### src/rtl/bram1be_arbiter2.sv
`default_nettype none
// ============================================================================
// bram1be_arbiter2
//   Round-robin arbiter that shares one byte-enabled BRAM port between two
//   clients and steers read data back through a latency-matched tag pipe.
//   Revision: 1.0
// ============================================================================
module bram1be_arbiter2 #(
  parameter int PIPELINED  = 0,
  parameter int ADDR_WIDTH = 1,
  parameter int DATA_WIDTH = 1,
  parameter int WE_WIDTH   = 1
) (
  input  logic                  CLK,
  input  logic                  RST,
  input  logic                  A_EN,
  input  logic [WE_WIDTH-1:0]   A_WE,
  input  logic [ADDR_WIDTH-1:0] A_ADDR,
  input  logic [DATA_WIDTH-1:0] A_DI,
  output logic                  A_RDY,
  output logic                  A_RSP_VAL,
  output logic [DATA_WIDTH-1:0] A_RSP_DO,
  input  logic                  B_EN,
  input  logic [WE_WIDTH-1:0]   B_WE,
  input  logic [ADDR_WIDTH-1:0] B_ADDR,
  input  logic [DATA_WIDTH-1:0] B_DI,
  output logic                  B_RDY,
  output logic                  B_RSP_VAL,
  output logic [DATA_WIDTH-1:0] B_RSP_DO,
  output logic                  MEM_EN,
  output logic [WE_WIDTH-1:0]   MEM_WE,
  output logic [ADDR_WIDTH-1:0] MEM_ADDR,
  output logic [DATA_WIDTH-1:0] MEM_DI,
  input  logic [DATA_WIDTH-1:0] MEM_DO
);

  localparam int c_lat = PIPELINED + 1;

  typedef enum logic {
    CLIENT_A = 1'b0,
    CLIENT_B = 1'b1
  } client_e;

  client_e          last_gnt_q, last_gnt_d;
  logic             gnt_a, gnt_b, issue_rd;
  logic [c_lat-1:0] vld_q, vld_d;
  logic [c_lat-1:0] own_q, own_d;  // 1 = client B owns the stage

  // On a tie the client that did not win last time gets the port.
  always_comb begin
    gnt_a = 1'b0;
    gnt_b = 1'b0;
    if (!RST) begin
      gnt_a = A_EN && (!B_EN || (last_gnt_q == CLIENT_B));
      gnt_b = B_EN && (!A_EN || (last_gnt_q == CLIENT_A));
    end
  end

  assign A_RDY = gnt_a;
  assign B_RDY = gnt_b;

  always_comb begin
    MEM_EN   = gnt_a | gnt_b;
    MEM_WE   = '0;
    MEM_ADDR = A_ADDR;
    MEM_DI   = A_DI;
    if (gnt_b) begin
      MEM_WE   = B_WE;
      MEM_ADDR = B_ADDR;
      MEM_DI   = B_DI;
    end else if (gnt_a) begin
      MEM_WE   = A_WE;
    end
  end

  always_comb begin
    last_gnt_d = last_gnt_q;
    if (gnt_a)      last_gnt_d = CLIENT_A;
    else if (gnt_b) last_gnt_d = CLIENT_B;
  end

  assign issue_rd = MEM_EN && (MEM_WE == '0);

  generate
    if (c_lat == 1) begin : g_lat_single
      assign vld_d = issue_rd;
      assign own_d = gnt_b;
    end else begin : g_lat_shift
      assign vld_d = {vld_q[c_lat-2:0], issue_rd};
      assign own_d = {own_q[c_lat-2:0], gnt_b};
    end
  endgenerate

  always_ff @(posedge CLK) begin
    if (RST) begin
      last_gnt_q <= CLIENT_B;
      vld_q      <= '0;
      own_q      <= '0;
    end else begin
      last_gnt_q <= last_gnt_d;
      vld_q      <= vld_d;
      own_q      <= own_d;
    end
  end

  // Data is unqualified without RSP_VAL, so both clients see the RAM output.
  assign A_RSP_VAL = !RST && vld_q[c_lat-1] && !own_q[c_lat-1];
  assign B_RSP_VAL = !RST && vld_q[c_lat-1] &&  own_q[c_lat-1];
  assign A_RSP_DO  = MEM_DO;
  assign B_RSP_DO  = MEM_DO;

endmodule
`default_nettype wire

### config.mk
export PLATFORM = ihp-sg13g2
export DESIGN_NAME = bram1be_arbiter2
export DESIGN_NICKNAME = d
export VERILOG_FILES = /design/src/rtl/bram1be_arbiter2.sv
export SDC_FILE = /design/constraint.sdc
export NUM_CORES = 1
export LEC_CHECK = 0
export ABC_AREA = 1
export BUFFER_PORTS_ARGS = -buffer_cell sg13g2_buf_2
export CAP_MARGIN = 10
export CELL_PAD_IN_SITES_DETAIL_PLACEMENT = 1
export CELL_PAD_IN_SITES_GLOBAL_PLACEMENT = 1
export CORE_AREA = 18 18 81 84
export DETAILED_ROUTE_END_ITERATION = 12
export DIE_AREA = 0 0 99 102
export PLACE_DENSITY = 0.49
export SLEW_MARGIN = 10
export SYNTH_ARGS = -nofsm -noshare
export SYNTH_HDL_FRONTEND = slang
export SYNTH_SLANG_ARGS = --single-unit
### constraint.sdc
create_clock -name CLK -period 0.8 [get_ports CLK]
set_input_delay 0.16 -clock CLK [delete_from_list [all_inputs] [get_ports CLK]]
set_output_delay 0.16 -clock CLK [all_outputs]
set_load 0.005 [all_outputs]
### ihp-sg13g2_excerpts/config.mk
# Some lines of ihp-sg13g2/config.mk
# The design's config.mk overrides what is set with ?=.
export DONT_USE_CELLS += \
sg13g2_lgcp_1 \
sg13g2_sighold \
sg13g2_slgcp_1 \
sg13g2_dfrbp_2
export CORE_MARGIN ?= 17.5
export PLACE_DENSITY ?= 0.65
export MIN_ROUTING_LAYER    ?= Metal2
export MAX_ROUTING_LAYER    ?= Metal5
### ihp-sg13g2_excerpts/tech.lef
# Some lines of ihp-sg13g2/lef/sg13g2_tech.lef
LAYER Metal2
  TYPE ROUTING ;
  DIRECTION VERTICAL ;
  PITCH 0.48 ;
  WIDTH 0.20 ;
END Metal2
LAYER Metal3
  TYPE ROUTING ;
  DIRECTION HORIZONTAL ;
  PITCH 0.42 ;
  WIDTH 0.20 ;
END Metal3
LAYER Metal4
  TYPE ROUTING ;
  DIRECTION VERTICAL ;
  PITCH 0.48 ;
  WIDTH 0.20 ;
END Metal4
LAYER Metal5
  TYPE ROUTING ;
  DIRECTION HORIZONTAL ;
  PITCH 0.42 ;
  WIDTH 0.20 ;
END Metal5
# Some lines of ihp-sg13g2/lef/sg13g2_stdcell.lef
SITE CoreSite
  CLASS CORE ;
  SIZE 0.48 BY 3.78 ;
END CoreSite
### ihp-sg13g2_excerpts/setRC.tcl
# Some lines of ihp-sg13g2/setRC.tcl
# kohm/um and pF/um, for estimates until the routed wires are extracted.
set_layer_rc -layer Metal2 -resistance 2.53519E-03 -capacitance 1.69121E-04
set_layer_rc -layer Metal3 -resistance 1.54329E-03 -capacitance 1.82832E-04
set_layer_rc -layer Metal4 -resistance 6.31424E-04 -capacitance 1.66454E-04
set_layer_rc -layer Metal5 -resistance 6.84051E-04 -capacitance 8.57431E-05
set_wire_rc -signal -resistance 2.07259E-03 -capacitance 1.73072E-04
set_wire_rc -clock -resistance 2.48603E-03 -capacitance 1.44812E-04
### ihp-sg13g2_excerpts/cells.lib
/* Excerpt of the cell library that the flow read, with its values unchanged. Cells: for some kinds
   of gate, the type with the most instances after synthesis of run 1. It also covers part of the
   worst setup path after synthesis of run 1. Delay tables are given for some arcs of that path.
   Other cells, attributes and tables are omitted. */
/* ihp-sg13g2/lib/sg13g2_stdcell_typ_1p20V_25C.lib */
library (sg13g2_stdcell_typ_1p20V_25C) {
  delay_model : table_lookup;
  capacitive_load_unit (1,pf);
  leakage_power_unit : "1pW";
  time_unit : "1ns";
  voltage_unit : "1V";
  nom_temperature : 25;
  nom_voltage : 1.2;
  operating_conditions (sg13g2_stdcell_typ_1p20V_25C) {
    process : 1;
    temperature : 25;
    voltage : 1.2;
  }
  lu_table_template (TIMING_DELAY_7x7ds1) {
    variable_1 : input_net_transition;
    variable_2 : total_output_net_capacitance;
  }
  cell (sg13g2_dfrbpq_1) {
    area : 48.9888;
    cell_leakage_power : 510.516;
    pin (Q) {
      direction : "output";
      function : "IQ";
    }
    pin (CLK) {
      direction : "input";
      capacitance : 0.00276968;
    }
    pin (D) {
      direction : "input";
      capacitance : 0.00141962;
    }
    pin (RESET_B) {
      direction : "input";
      capacitance : 0.00508666;
    }
    ff (IQ,IQN) {
      clear : "RESET_B'";
      clocked_on : "CLK";
      next_state : "D";
    }
  }
  cell (sg13g2_inv_1) {
    area : 5.4432;
    cell_leakage_power : 63.0032;
    pin (Y) {
      direction : "output";
      function : "!(A)";
    }
    pin (A) {
      direction : "input";
      capacitance : 0.00286745;
    }
  }
  cell (sg13g2_inv_4) {
    area : 10.8864;
    pin (Y) {
      direction : "output";
      function : "!(A)";
      timing () {
        related_pin : "A";
        timing_sense : negative_unate;
        timing_type : combinational;
        cell_fall (TIMING_DELAY_7x7ds1) {
          index_1 ("0.0186, 0.0966, 0.174, 0.3294, 0.6408, 1.263, 2.5074");
          index_2 ("0.001, 0.0936, 0.156, 0.2592, 0.432, 0.72, 1.2");
          values ( \
            "0.0162646, 0.0721143, 0.106943, 0.164463, 0.260761, 0.421334, 0.688736", \
            "0.0319803, 0.117677, 0.155566, 0.214491, 0.310953, 0.471342, 0.73874", \
            "0.0399339, 0.151627, 0.196367, 0.260684, 0.359729, 0.520436, 0.787565", \
            "0.0498548, 0.202455, 0.260076, 0.338028, 0.4494, 0.616963, 0.884761", \
            "0.0632911, 0.277363, 0.355427, 0.458509, 0.59727, 0.791468, 1.07765", \
            "0.0809626, 0.381209, 0.492814, 0.63427, 0.822692, 1.06998, 1.41155", \
            "0.10351, 0.516585, 0.67809, 0.883321, 1.14304, 1.48649, 1.93155" \
          );
        }
      }
    }
    pin (A) {
      direction : "input";
      capacitance : 0.0112211;
    }
  }
  cell (sg13g2_nand2_1) {
    area : 7.2576;
    cell_leakage_power : 81.2456;
    pin (Y) {
      direction : "output";
      function : "!(A*B)";
    }
    pin (A) {
      direction : "input";
      capacitance : 0.00288593;
    }
    pin (B) {
      direction : "input";
      capacitance : 0.00297812;
    }
  }
  cell (sg13g2_nor2_2) {
    area : 10.8864;
    cell_leakage_power : 165.861;
    pin (Y) {
      direction : "output";
      function : "!(A+B)";
      timing () {
        related_pin : "B";
        timing_sense : negative_unate;
        timing_type : combinational;
        cell_rise (TIMING_DELAY_7x7ds1) {
          index_1 ("0.0186, 0.0966, 0.174, 0.3294, 0.6408, 1.263, 2.5074");
          index_2 ("0.001, 0.0234, 0.039, 0.0648, 0.108, 0.18, 0.3");
          values ( \
            "0.0310609, 0.0993172, 0.144975, 0.219761, 0.344584, 0.552478, 0.899323", \
            "0.0515849, 0.133242, 0.179925, 0.255235, 0.380412, 0.588677, 0.935714", \
            "0.062146, 0.161613, 0.212425, 0.289809, 0.415365, 0.623506, 0.970105", \
            "0.0767924, 0.204997, 0.266687, 0.354271, 0.486423, 0.696637, 1.04305", \
            "0.0960221, 0.26652, 0.346924, 0.456857, 0.612191, 0.839146, 1.19266", \
            "0.121341, 0.34647, 0.454533, 0.599503, 0.797765, 1.07213, 1.46405", \
            "0.153764, 0.45101, 0.594452, 0.790402, 1.05603, 1.41106, 1.90204" \
          );
        }
      }
    }
    pin (A) {
      direction : "input";
      capacitance : 0.00580332;
    }
    pin (B) {
      direction : "input";
      capacitance : 0.00560432;
    }
  }
  cell (sg13g2_o21ai_1) {
    area : 9.072;
    cell_leakage_power : 126.64;
    pin (Y) {
      direction : "output";
      function : "!((A1+A2)*B1)";
      timing () {
        related_pin : "A2";
        timing_sense : negative_unate;
        timing_type : combinational;
        cell_rise (TIMING_DELAY_7x7ds1) {
          index_1 ("0.0186, 0.0966, 0.174, 0.3294, 0.6408, 1.263, 2.5074");
          index_2 ("0.001, 0.0234, 0.039, 0.0648, 0.108, 0.18, 0.3");
          values ( \
            "0.0584838, 0.216364, 0.323736, 0.501108, 0.797254, 1.29094, 2.11355", \
            "0.0878974, 0.251992, 0.359716, 0.537206, 0.834034, 1.32767, 2.1505", \
            "0.108542, 0.286795, 0.394957, 0.572486, 0.869307, 1.3633, 2.186", \
            "0.138326, 0.351492, 0.466028, 0.646014, 0.942668, 1.43697, 2.25916", \
            "0.182284, 0.454787, 0.590403, 0.787454, 1.09313, 1.58775, 2.4096", \
            "0.246029, 0.602823, 0.773941, 1.01491, 1.36082, 1.8818, 2.7062", \
            "0.341258, 0.812032, 1.03885, 1.34698, 1.78162, 2.39048, 3.28783" \
          );
        }
      }
    }
    pin (A1) {
      direction : "input";
      capacitance : 0.00337155;
    }
    pin (A2) {
      direction : "input";
      capacitance : 0.0033406;
    }
    pin (B1) {
      direction : "input";
      capacitance : 0.00320963;
    }
  }
}
# Use of the excerpt's cells after synthesis of run 1

Instances and area:

| cell type                     | count | area of all instances (um2) |
|---|---|---|
| inv_1                         | 7     | 38.1 |
| nand2_1                       | 5     | 36.3 |
| dfrbpq_1                      | 3     | 147.0 |
| nor2_2                        | 2     | 21.8 |
| o21ai_1                       | 2     | 18.1 |
| inv_4                         | 1     | 10.9 |
| types not in the excerpt (10) | 14    | 130.6 |
| total                         | 34    | 402.8 |

# Worst setup path after synthesis of run 1, arc by arc

OpenSTA, ideal clock, no wires.

Path kind: input -> output
Arrival at the input port: 0.1600 ns

Arc by arc:

| cell type | timing arc | transitions  | input transition (ns) | fanout | output load (pF) | cell delay (ns) | output arrival (ns) |
|---|---|---|---|---|---|---|---|
| inv_4     | A to Y     | rise to fall | 0.0000                | 2      | 0.0085           | 0.0165          | 0.1765 |
| nor2_2    | B to Y     | fall to rise | 0.0100                | 2      | 0.0086           | 0.0514          | 0.2279 |
| nand2_2   | A to Y     | rise to fall | 0.0517                | 6      | 0.0176           | 0.0764          | 0.3042 |
| o21ai_1   | A2 to Y    | fall to rise | 0.0683                | 1      | 0.0050           | 0.1061          | 0.4104 |

Arrival: 0.4104 ns
Required time: 0.6400 ns
Path slack: 0.2296 ns

==> results of run 1 <==
==> logic make-up (layout without fill, tap and decap cells) <==
kind of cell	count (synthesis)	after routing	synth area share, %
other	1	3	1.80
AOI/OAI and AO/OA	3	3	6.76
and+or+nand+nor	16	16	37.4
DFF	3	3	36.5
buffers and inverters	11	36	17.6
==> state kept, by name, summed over array words and instances, names as in the netlist <==
register,flops
vld_q,1
own_q,1
last_gnt_q,1
==> per-layer routing <==
metal,vias up,wire length [um],track usage [%]
Metal1,153,-,-
Metal2,92,806,4.84
Metal3,2,498,2.94
Metal4,0,7,0
Metal5,-,0,0
==> cells in the mapped netlist, drive strengths merged <==
cell / number / area (sq um)
nor3: 1 / 9.07
and2: 1 / 9.07
inv: 9 / 56.2
a21oi: 1 / 9.07
nor2b: 1 / 12.7
tiehi: 1 / 7.26
nor2: 2 / 21.8
buf: 2 / 14.5
dfrbpq: 3 / 147
o21ai: 2 / 18.1
nand2: 7 / 58.1
and3: 1 / 12.7
nand3: 3 / 27.2
==> worst register-to-register path, stage delays in order (launching register included) <==
cell	delay [ps]
dfrbpq_2	200
nand2_2	60
buf_1	70
nand3_1	50
nand2_2	50
buf_1	70
nor2b_2	40
==> timing repair <==
item / in CTS / in global routing
resized for setup: 3 / 1
setup buffers: 3 / 1
gates cloned: 0 / 0
pin swaps: 4 / 2
endpoints found under the setup margin: 4 / 5
==> cell type report <==
class / instances / area (sq um) / area share, %
Clock inverter: 1 / 5.44 / 0.838
Sequential cell: 3 / 149 / 22.9
Inverter: 9 / 56.2 / 8.66
Multi-Input combinational cell: 19 / 192 / 29.6
Clock buffer: 3 / 27.2 / 4.19
Timing Repair Buffer: 23 / 198 / 30.4
Tie cell: 3 / 21.8 / 3.35
==> worst max path at each step <==
stage                     cells past startpoint  endpoint  slack (ps)
after floorplan                               4  MEM_ADDR         230
after global placement                        6  MEM_ADDR          10
after global routing                          4    MEM_DI        -120
after detailed placement                      6  MEM_ADDR         -10
after CTS                                     4  MEM_ADDR         -60
final                                         4  MEM_ADDR         -40
==> per-stage QoR <==
step	cells	power (mW)	TNS, ps	instance area (sq um)
2_1_floorplan	36	0.249	0	417
3_3_place_gp	53	0.290	0	572
3_5_place_dp	53	0.292	-22.6	572
4_1_cts	60	0.429	-155	635
5_1_grt	61	0.452	-337	650
6_report	61	0.424	-91.1	650
==> power by group through the flow <==
stage	Combinational, mW	Sequential, mW	Clock, mW
after floorplan	0.0340	0.215	0
after global placement	0.0737	0.216	0
after detailed placement	0.0758	0.216	0
after CTS	0.0820	0.216	0.130
after global routing	0.0923	0.217	0.143
final	0.0819	0.217	0.125
==> flow_summary.json, run 1 <==
{
  "startpoint_type": "flip-flop",
  "yosys_warnings": 1,
  "end_kind": "primary output",
  "arrival_ps": 680,
  "n_antenna_cell": 0,
  "htree_num_levels": 1,
  "hold_buffers": 0,
  "post_drt_via_cell_ratio": 4.05,
  "gp_congestion": 0.544,
  "drv_fanout": 0,
  "path_cells": "nand2_2, nand2_2, o21ai_1, buf_2",
  "fp.dieArea_sq_um": 10100,
  "mostFrequentLayoutCells": "buf_2 (20), inv_1 (8), buf_1 (6)",
  "drc": 0,
  "worstPathRequired_ps": 640,
  "status": "complete, but fails checks",
  "nFillCells": 330,
  "cts_tree": "done",
  "finalHoldViolations": 0,
  "slowest_delay_ps": 190,
  "track_usage_pct": 1.90,
  "hold_slack_ps": 267,
  "grt_pass1_wl_mm": 1.92,
  "die_y_um": 102,
  "dp_hpwl_mm": 1.10,
  "routed_wl_mm": 1.31,
  "synthCells": 34,
  "relSlewSlack_pct": 96.4,
  "vdd_ir_drop_max_mv": 5.65,
  "clkSinkCount": 3,
  "hold_end": "last_gnt_q",
  "power_density_nw_per_um2": 652,
  "mostFrequentLayoutCell": "buf_2",
  "grt_pass1_vias": 277,
  "power.share.clock_pct": 29.6,
  "row_count": 17,
  "hold_depth": 3,
  "syn_area_sq_um": 403,
  "power.internal_uw": 331,
  "startpoint": "last_gnt_q",
  "worst_slew_pin_slew_ps": 90.5,
  "p_leak_nw": 205,
  "rsz0062_at_grt": "yes",
  "vias": 247,
  "pwr-share-comb_pct": 19.3,
  "drive_gt1_share_pct": 50.8,
  "area_delta_synth_final_pct": 61.3,
  "crit_path_frequent_cell": "nand2_2",
  "core_area_sq_um": 4010,
  "r2r_start": "last_gnt_q",
  "path_clk_slew_ps": 30,
  "start_util_pct": 10.0,
  "grt_max_degree": 7,
  "die_x_um": 99,
  "seqPwrFrac_pct": 51.1,
  "r2r_end": "vld_q",
  "ys_ff_latch": 3,
  "maxSlewViolCount": 0,
  "path_buf_inv": 1,
  "synth_seq_area_share_pct": 36.5,
  "switching_share_pct": 21.9,
  "critPathTopFamily": "flip-flops",
  "fin_util_pct": 16.2,
  "synth_cell_types": 16,
  "hp-start": "B_EN",
  "layout.nets": 73,
  "worst_r2r_path_depth": 6,
  "crit_path_top_delay_cell": "dfrbpq_2",
  "critical_path_class": "reg -> out",
  "cts_root_buffer": "buf_2",
  "grt.overflow.total": 0,
  "cp_max_fo": 6,
  "antenna_found_initial": 0,
  "period_share_pct": 104,
  "clk_path_buf_depth": 2,
  "drv_cap": 0,
  "skew_ps": 0.252,
  "tap_cells": 0,
  "drt-initial-drc-count": 17,
  "violations": "negative setup slack",
  "setup_viol": 4,
  "numCtsBuffers": 3,
  "post-route-min-period_ps": 836,
  "place_ws_ps": -12.5,
  "max_freq_mhz": 1200,
  "postRouteAntennaNets": 0,
  "avgSynthCellArea_sq_um": 11.8,
  "hold_class": "in -> reg",
  "clkLatencyLatePin_ps": 130,
  "post_drt_wl_per_cell_um": 21.5,
  "io_pins": 21,
  "numPortBuffers": 17,
  "p_sw_uw": 92.9,
  "drt_pre_antenna_iters": 3,
  "rrSetupSlack_ps": 140,
  "setup_ws_ps": -35.8
}
No activity file was read; power rests on OpenSTA's default activity.
==> run 2: changes to the inputs <==
HOLD_SLACK_MARGIN = 0.1   (was not set)
PLACE_DENSITY = not set   (was 0.49)
PLACE_DENSITY_LB_ADDON = 0.12   (was not set)
clock period = 1.08 ns   (was 0.8 ns; I/O delays follow)
==> run 2 against run 1 <==
  * The run now ends clean
  * Critical path depth increased by 1
  * Non-clock buffer count shrank 6
  * Critical path type unchanged
  * Critical endpoint is now MEM_DI
  * Core utilization shrank 1.5 points
  * Sequential share of layout area up 2.0 points
  * Clock power down 29%
  * Highest routed layer is now Metal3
  * Hold slack better by 54 ps
  * Global-route usage shrank 0.13 points
  * First-iteration DRC count decreased by 94%
  * Die area stayed put
  * Power decreased by 29%
==> flow_summary.json, run 2 (same netlist as run 1, synthesis figures left out) <==
{
  "status": "complete, no violations",
  "cts_setup_buffers": 0,
  "skew_ps": 1.50,
  "dp_hpwl_mm": 1.02,
  "critical_path_class": "reg -> out",
  "drc": 0,
  "arrival_ps": 700,
  "biggestRegsByFlops": "last_gnt_q x1, own_q x1, vld_q x1",
  "final_cells": 55,
  "n_antenna_cell": 0,
  "drt_pre_antenna_iters": 2,
  "nFillCells": 331,
  "core_area_sq_um": 4010,
  "tap_cells": 0,
  "track_usage_pct": 1.77,
  "finalHoldViolations": 0,
  "fin_tns_setup_ps": 0,
  "hold_buffers": 0,
  "area_delta_synth_final_pct": 46.4,
  "path_clk_slew_ps": 30,
  "worstPathRequired_ps": 860,
  "drv_cap": 0,
  "max_freq_mhz": 1090,
  "fp.dieArea_sq_um": 10100,
  "post_drt_wl_per_cell_um": 20.0,
  "place_ws_ps": 163,
  "setup_viol": 0,
  "cts_root_buffer": "buf_2",
  "worst_slew_pin_slew_ps": 117,
  "mostFrequentLayoutCells": "buf_2 (20), inv_1 (8), nand2_1 (5)",
  "drive_gt1_share_pct": 49.1,
  "post_drt_via_cell_ratio": 4.11,
  "cts_tree": "done",
  "layout.nets": 67,
  "maxSlewViolCount": 0,
  "startpoint_type": "flip-flop",
  "post-route-min-period_ps": 921,
  "routed_wl_mm": 1.10,
  "clkLatencyLatePin_ps": 130,
  "grt_pass1_wl_mm": 1.74,
  "postRouteAntennaNets": 0,
  "start_util_pct": 10.0,
  "io_pins": 21,
  "setup_ws_ps": 159,
  "drt-initial-drc-count": 1,
  "clk_path_buf_depth": 2,
  "gp_congestion": 0.491,
  "clkSinkCount": 3,
  "row_count": 17,
  "antenna_found_initial": 0,
  "die_y_um": 102,
  "place_inst": 51,
  "grt.overflow.total": 0,
  "vias": 226,
  "die_x_um": 99,
  "vdd_ir_drop_max_mv": 1.55,
  "end_kind": "primary output",
  "power_density_nw_per_um2": 508,
  "htree_num_levels": 1,
  "fin_util_pct": 14.7,
  "total_power_uw": 300,
  "p_leak_nw": 209,
  "cts-resized-gates": 0,
  "grt_max_degree": 7,
  "numCtsBuffers": 3,
  "rsz0062_at_grt": "no",
  "period_share_pct": 85.3,
  "numPortBuffers": 17,
  "drv_fanout": 0,
  "hold_class": "in -> reg",
  "relSlewSlack_pct": 95.3,
  "grt_pass1_vias": 258,
  "mostFrequentLayoutCell": "buf_2",
  "cp_max_fo": 6
}
run 2: through the flow:
step	instance area (sq um)	hold slack, ps
floorplan	417	304
global placement	557	351
detailed placement	557	342
CTS	590	322
global route	590	337
finish	590	322
run 2: path summary, 6_finish.rpt:
check | from | to | slack (ps) | cells past startpoint
max | last_gnt_q | MEM_DI | 160 | 5
min reg2reg | last_gnt_q | last_gnt_q | 340 | 2
min | A_EN | last_gnt_q | 320 | 4
max reg2reg | last_gnt_q | vld_q | 460 | 5
run 2: cell type report:
cell class                      instances  area (sq um)  area share, %
Timing Repair Buffer                   17           154           26.2
Clock inverter                          1          5.44          0.923
Clock buffer                            3          27.2           4.62
Inverter                                9          56.2           9.54
Sequential cell                         3           147           24.9
Tie cell                                3          21.8           3.69
Multi-Input combinational cell         19           178           30.2
run 2: power breakdown:
| group | switching (mW) | total, mW | internal (mW) |
|---|---|---|---|
| Clock | 0.0319 | 0.0888 | 0.0568 |
| Sequential | 0.00254 | 0.159 | 0.156 |
| Combinational | 0.0255 | 0.0521 | 0.0266 |
run 2: critical path, cell delays in order, from the launching register on:
cell and delay, ps:
dfrbpq_1 200, nand2_1 90, nand2_2 80, nand2_1 60
o21ai_1 40, buf_2 100
run 2: layer usage:
metal	global-route usage (%)	vias to the layer above	wire length [um]
Metal5	0	-	0
Metal4	0	0	0
Metal3	3.08	0	529
Metal2	4.09	86	572
Metal1	-	140	-
